### config.mk
export PLATFORM = asap7
export DESIGN_NAME = edge_frame_packer
export DESIGN_NICKNAME = d
export VERILOG_FILES = /design/src/rtl/edge_pkg.sv /design/src/rtl/sync_fifo.sv /design/src/rtl/edge_frame_packer.sv
export SDC_FILE = /design/constraint.sdc
export NUM_CORES = 1
export LEC_CHECK = 0
export BUFFER_PORTS_ARGS = -buffer_cell BUFx4_ASAP7_75t_R
export CAP_MARGIN = 20
export CORE_UTILIZATION = 30
export CORNER = TC
export CTS_CLUSTER_DIAMETER = 40
export DETAILED_ROUTE_END_ITERATION = 6
export PLACE_DENSITY_LB_ADDON = 0.2
export SLEW_MARGIN = 20
export SYNTH_ARGS = -nofsm -noshare
export SYNTH_HDL_FRONTEND = slang
export SYNTH_SLANG_ARGS = --single-unit
### constraint.sdc
# times in ps, capacitances in fF
create_clock -name clk -period 785 [get_ports clk]
set_input_delay 117.75 -clock clk [delete_from_list [all_inputs] [get_ports clk]]
set_output_delay 117.75 -clock clk [all_outputs]
set_load 10 [all_outputs]
### src/rtl/edge_pkg.sv
// Shared FSM state type, FIFO entry width and line-size helper for the edge frame packer.
package edge_pkg;

    typedef enum logic [1:0] {
        IDLE    = 2'd0,
        ARMED   = 2'd1,
        CAPTURE = 2'd2,
        DRAIN   = 2'd3
    } state_e;

    // One FIFO entry is {tlast, byte}.
    localparam int ENTRY_W = 9;

    function automatic int BYTES_PER_LINE(input int h_res);
        return h_res / 8;
    endfunction

endpackage

### src/rtl/sync_fifo.sv
// Single-clock first-word-fall-through FIFO; head visible 1 clk after the write.
// Push on full is dropped unless a pop happens in the same cycle.
module sync_fifo #(
    parameter int W     = 9,
    parameter int DEPTH = 64
) (
    input  logic         clk,
    input  logic         rst,
    input  logic         push_i,
    input  logic [W-1:0] push_dat_i,
    input  logic         pop_i,
    output logic [W-1:0] pop_dat_o,
    output logic         full_o,
    output logic         empty_o
);

    localparam int AW = (DEPTH > 1) ? $clog2(DEPTH) : 1;

    logic [W-1:0]  mem_q [DEPTH];
    logic [AW-1:0] wr_q, rd_q;
    logic [AW:0]   cnt_q;
    logic          do_push, do_pop;

    assign empty_o   = (cnt_q == '0);
    assign full_o    = (cnt_q == (AW+1)'(DEPTH));
    assign do_pop    = pop_i & ~empty_o;
    // A simultaneous pop frees the slot, so a push at full still lands.
    assign do_push   = push_i & (~full_o | do_pop);
    assign pop_dat_o = mem_q[rd_q];

    always_ff @(posedge clk) begin
        if (rst) begin
            wr_q  <= '0;
            rd_q  <= '0;
            cnt_q <= '0;
        end else begin
            if (do_push) wr_q <= wr_q + AW'(1);
            if (do_pop)  rd_q <= rd_q + AW'(1);
            case ({do_push, do_pop})
                2'b10:   cnt_q <= cnt_q + (AW+1)'(1);
                2'b01:   cnt_q <= cnt_q - (AW+1)'(1);
                default: cnt_q <= cnt_q;
            endcase
        end
    end

    always_ff @(posedge clk) begin
        if (do_push) mem_q[wr_q] <= push_dat_i;
    end

endmodule

### src/rtl/edge_frame_packer.sv
// Binarises one armed frame of edge pixels and packs 8 pixels per byte, MSB first, into an AXI-stream.
// Byte valid 2 clk after its 8th pixel; bytes pushed into a full FIFO are dropped and flagged.
module edge_frame_packer
    import edge_pkg::*;
#(
    parameter int WIDTH      = 8,
    parameter int H_RES      = 640,
    parameter int V_RES      = 480,
    parameter int EDGE_TH    = 128,
    parameter int FIFO_DEPTH = 64
) (
    input  logic             clk,
    input  logic             rst,
    input  logic             i_capture,
    input  logic             i_vsync,
    input  logic             i_hsync,
    input  logic             i_de,
    input  logic [WIDTH-1:0] i_data,
    output logic [7:0]       o_tdata,
    output logic             o_tvalid,
    input  logic             i_tready,
    output logic             o_tlast,
    output logic             o_busy,
    output logic             o_overflow,
    output logic             o_frame_err
);

    localparam int LW = (V_RES > 1) ? $clog2(V_RES) : 1;

    state_e               state_q, state_d;
    logic                 vs_q, de_q;
    logic [7:0]           sh_q, sh_d, sh_ins;
    logic [2:0]           bit_q, bit_d;
    logic [LW-1:0]        line_q, line_d;
    logic                 push_q, push_d;
    logic [ENTRY_W-1:0]   push_dat_q, push_dat_d;
    logic                 ovf_q, ovf_d, ferr_q, ferr_d;

    logic                 vs_rise, de_fall, pix_bit, last_line, tag_last;
    logic                 fifo_pop, fifo_full, fifo_empty;
    logic [ENTRY_W-1:0]   fifo_wdat, fifo_dat;
    logic                 unused_cfg;

    // hsync and the line width play no part in the packing datapath.
    assign unused_cfg = ^{i_hsync, 32'(BYTES_PER_LINE(H_RES))};

    assign vs_rise   = i_vsync & ~vs_q;
    assign de_fall   = ~i_de & de_q;
    assign pix_bit   = (i_data >= WIDTH'(EDGE_TH));
    assign sh_ins    = sh_q | (8'(pix_bit) << (3'd7 - bit_q));
    assign last_line = (line_q == LW'(V_RES - 1));

    // A full last line completes its final byte the cycle before de falls, so that
    // byte is still on the push port when the line end is seen: tag it in flight.
    assign tag_last  = (state_q == CAPTURE) & de_fall & (bit_q == 3'd0) & last_line;
    assign fifo_wdat = {push_dat_q[8] | tag_last, push_dat_q[7:0]};
    assign fifo_pop  = ~fifo_empty & i_tready;

    always_comb begin
        state_d    = state_q;
        sh_d       = sh_q;
        bit_d      = bit_q;
        line_d     = line_q;
        push_d     = 1'b0;
        push_dat_d = push_dat_q;
        ovf_d      = ovf_q | (push_q & fifo_full & ~fifo_pop);
        ferr_d     = ferr_q;
        case (state_q)
            IDLE: begin
                if (i_capture) begin
                    state_d = ARMED;
                    ovf_d   = 1'b0;
                    ferr_d  = 1'b0;
                end
            end
            ARMED: begin
                if (vs_rise) begin
                    state_d = CAPTURE;
                    sh_d    = '0;
                    bit_d   = '0;
                    line_d  = '0;
                end
            end
            CAPTURE: begin
                if (vs_rise) begin
                    state_d = DRAIN;
                    ferr_d  = 1'b1;
                    sh_d    = '0;
                    bit_d   = '0;
                end else if (i_de) begin
                    if (bit_q == 3'd7) begin
                        push_d     = 1'b1;
                        push_dat_d = {1'b0, sh_ins};
                        sh_d       = '0;
                        bit_d      = '0;
                    end else begin
                        sh_d  = sh_ins;
                        bit_d = bit_q + 3'd1;
                    end
                end else if (de_fall) begin
                    if (bit_q != 3'd0) begin
                        push_d     = 1'b1;
                        push_dat_d = {last_line, sh_q};
                    end
                    sh_d  = '0;
                    bit_d = '0;
                    if (last_line) state_d = DRAIN;
                    else           line_d  = line_q + LW'(1);
                end
            end
            DRAIN: begin
                if (fifo_empty && !push_q) state_d = IDLE;
            end
            default: state_d = IDLE;
        endcase
    end

    always_ff @(posedge clk) begin
        if (rst) begin
            state_q    <= IDLE;
            vs_q       <= 1'b0;
            de_q       <= 1'b0;
            sh_q       <= '0;
            bit_q      <= '0;
            line_q     <= '0;
            push_q     <= 1'b0;
            push_dat_q <= '0;
            ovf_q      <= 1'b0;
            ferr_q     <= 1'b0;
        end else begin
            state_q    <= state_d;
            vs_q       <= i_vsync;
            de_q       <= i_de;
            sh_q       <= sh_d;
            bit_q      <= bit_d;
            line_q     <= line_d;
            push_q     <= push_d;
            push_dat_q <= push_dat_d;
            ovf_q      <= ovf_d;
            ferr_q     <= ferr_d;
        end
    end

    sync_fifo #(
        .W     (ENTRY_W),
        .DEPTH (FIFO_DEPTH)
    ) u_fifo (
        .clk        (clk),
        .rst        (rst),
        .push_i     (push_q),
        .push_dat_i (fifo_wdat),
        .pop_i      (fifo_pop),
        .pop_dat_o  (fifo_dat),
        .full_o     (fifo_full),
        .empty_o    (fifo_empty)
    );

    // Gate the head so stale memory is never visible while empty.
    assign o_tvalid    = ~fifo_empty;
    assign o_tdata     = fifo_empty ? 8'h00 : fifo_dat[7:0];
    assign o_tlast     = ~fifo_empty & fifo_dat[8];
    assign o_busy      = (state_q != IDLE);
    assign o_overflow  = ovf_q;
    assign o_frame_err = ferr_q;

endmodule

==> impl_results.md <==
* Status: finished, final reports clean
* Final hold slack at 47.8 ps
* Max-Cap Viols at 0
* Complex-gate fraction of the synthesized area at 0.239
* Fin. max-slew vios at 0
* Clock Latency Late Sink at 100 ps
* Critical Path RT at 667 ps
* Minimum clock period at 708 ps
* Hold_sp: i_vsync
* Avg WL per Cell at 2.78 µm
* DRT iter0 DRCs at 581
* Mapped Nets at 3412
* LEAKAGE at 484 nW
* Port Buf Inserts at 19
* Total die area at 1610 µm²
* Via count at 27800
* Die X at 40.1 µm
* CP Buf/Inv Count at 4
* Max Fclk at 1.41 GHz
* Crit-path cells: BUFx6f > BUFx24 > BUFx24 > OA211x2 > OR4x1 > OA211x2 > AO22x1 > BUFx4
* Crit path arrival time at 590 ps
* Pwr Total at 2.01 mW
* Main combinational cell family by area after synthesis: simple AND/OR/NAND/NOR gates
* Cell Pwr Density at 4500 nW/µm²
* Synth unique cells at 39
* Synth-to-Final Area Change at 2.33%
* Dpl hpwl at 5.92 mm
* Die height at 40.1 µm
* Dominant synthesized flop cell: DFFHQNx1
* Largest net degree at the start of global routing at 113
* Layout Nets at 3208
* Global-route wire length before repair at 14.6 mm
* CP Launch Type: flop
* Synth warn at 1
* Post-CTS Repair Setup Buffers at 0
* Mapped Cells at 3396
* Post-Route Setup TNS at 0 ps
* Most frequent cells in the layout: NAND2x1, DFFHQNx1, OA21x2
* Post-Route WL at 9.93 mm
* Most common cell after layout, fill and taps aside: NAND2x1
* Hold path endpoint: vs_q
* CTS H-tree lvls at 2
* # setup viols final at 0
* Fin util at 0.310
* Number of core rows at 140
* Final Skew at 10.9 ps
* Root Buffer: BUFx8
* Family with the most delay on the worst path: buffers and inverters
* Adder-cell area share of the yosys netlist at 0.000468
* Post-Layout Cell Count at 3573
* Number of vias per cell at 7.77
* Overall global routing resource usage at 0.0721
* Slowest CP cell: DFFHQNx3
* Synthesized flop and latch total at 637
* I/O pin count at 28
* Clock-pin slew on the worst setup and hold paths at 17 ps
* DRC Markers at 0
* # placed instances at 3499
* Overflow after GRT at 0
* Peak VDD IR at 1780 µV
* Simple-gate share of the synthesized area at 0.247
* Vias in the first global route at 24200
* Finished Cell Area at 446 µm²
* Critical path class: reg2out
* Post-synthesis xor/xnor area fraction at 0.00515
* Placed cell areas at 428 µm²
* RR Startpoint: u_fifo.cnt_q[2]
* Pre-CTS WS at 218 ps
* CP Max Fanout at 56
* Final-report hold violation count at 0
* Share of cells above drive strength 1 at 0.353
* CTS sink cnt at 637
* First-pass DRT Iterations at 4
* R2R setup slack at 249 ps
* R2R cell count at 7
* Post-CTS resize count at 0
* Final ANT Viol Nets at 0
* Worst Max-Slew Pin Slew at 228 ps
* Core area at 1440 µm²
* Post-synthesis sequential area ratio at 0.426
* CP max stage delay at 93 ps
* Antenna Cells at 0
* RSZ-0062 raised after global routing: no
* Initial core utilization at 0.303
* Average cell area after synthesis at 0.128 µm²
* Slew HR at 0.286
* Mapped Area at 436 µm²
* GP Congestion at 0.539
* Setup WS post-layout at 77.5 ps
* Hold Crit Depth at 2
* Hold/Removal Path Class: in2reg
* Fraction of the cycle the final worst path needs at 0.901
* # hold bufs at CTS at 0
* Maximum clock insertion buffer count at 3
* Reg-to-Reg End: u_fifo.mem_q[35][1]
* Synth async-reset ratio at 0
* CP endpoint kind: output pin
* CTS tree: built
* Number of CTS-inserted buffers at 39
worst reg2reg max path, stage by stage, from the launching register on:
cell and delay, ps:
DFFHQNx1 78, AND4x2 68, AO31x2 54, BUFx3 62, OR4x1 104, BUFx3 69, NOR2x1 49, OA21x2 43
layer usage:
metal / wire length (µm) / vias up / global-route usage
M7: 0 / - / 0
M5: 125 / 0 / 0.00919
M2: 4760 / 16000 / 0.190
M6: 0 / 0 / 0
M3: 4570 / 784 / 0.140
M1: - / 10900 / -
M4: 466 / 79 / 0.0114
cells by family (layout without fill, tap and decap cells):
logic type	after synthesis	after routing
XOR/XNOR	14	14
flip-flops	637	637
AND/OR/NAND/NOR	1210	1210
buffers and inverters	581	407
AO/OA/AOI/OAI	953	953
adder cells (fa/ha/maj)	1	1
final cells by class:
cell class | count | area (µm²)
fillers | 6539 | 993
multi-input cells | 2178 | 214
repair buffers | 53 | 6.55
clock inverters | 8 | 0.889
flip-flops and latches | 637 | 186
well taps | 351 | 10.2
clock buffers | 63 | 15.9
inverters | 283 | 12.5
cells in the mapped netlist (20+ instances only):
cell type    n  area share
AND2x2      25      0.0050
AND3x1      20      0.0040
OR3x1      120       0.024
NAND2x1    834        0.17
BUFx2      242       0.040
DFFHQNx1   637        0.43
NOR2x1      36      0.0072
OA21x2     581        0.14
OR4x1       91       0.021
OR2x2       74       0.015
INVx1      283       0.028
OA211x2    269       0.072
BUFx3       40      0.0080
power by group:
| part | leakage, nW | switching (mW) | internal (mW) | total, mW |
|---|---|---|---|---|
| registers | 139 | 0.00805 | 0.972 | 0.980 |
| logic | 320 | 0.155 | 0.0919 | 0.247 |
| clock network | 25.3 | 0.358 | 0.425 | 0.783 |
state kept, by name (all words and copies together), names as in the netlist, 2 cells and up, named ones only:
name and cells:
u_fifo.mem_q 576, line_q 9, push_dat_q 9, sh_q 8
u_fifo.cnt_q 7, u_fifo.rd_q 6, u_fifo.wr_q 6, bit_q 3
state_q 2
how the worst max path moves through the flow:
stage	from	endpoint	slack, ps	depth (start not counted)
5_1_grt	flop	o_tlast	83	8
3_5_place_dp	flop	o_tlast	218	6
3_3_place_gp	flop	o_tdata[0]	218	8
4_1_cts	flop	o_tdata[0]	105	8
6_report	flop	o_tlast	77	8
2_1_floorplan	flop	o_tdata[4]	337	9
(Power assumes the default switching activity.)
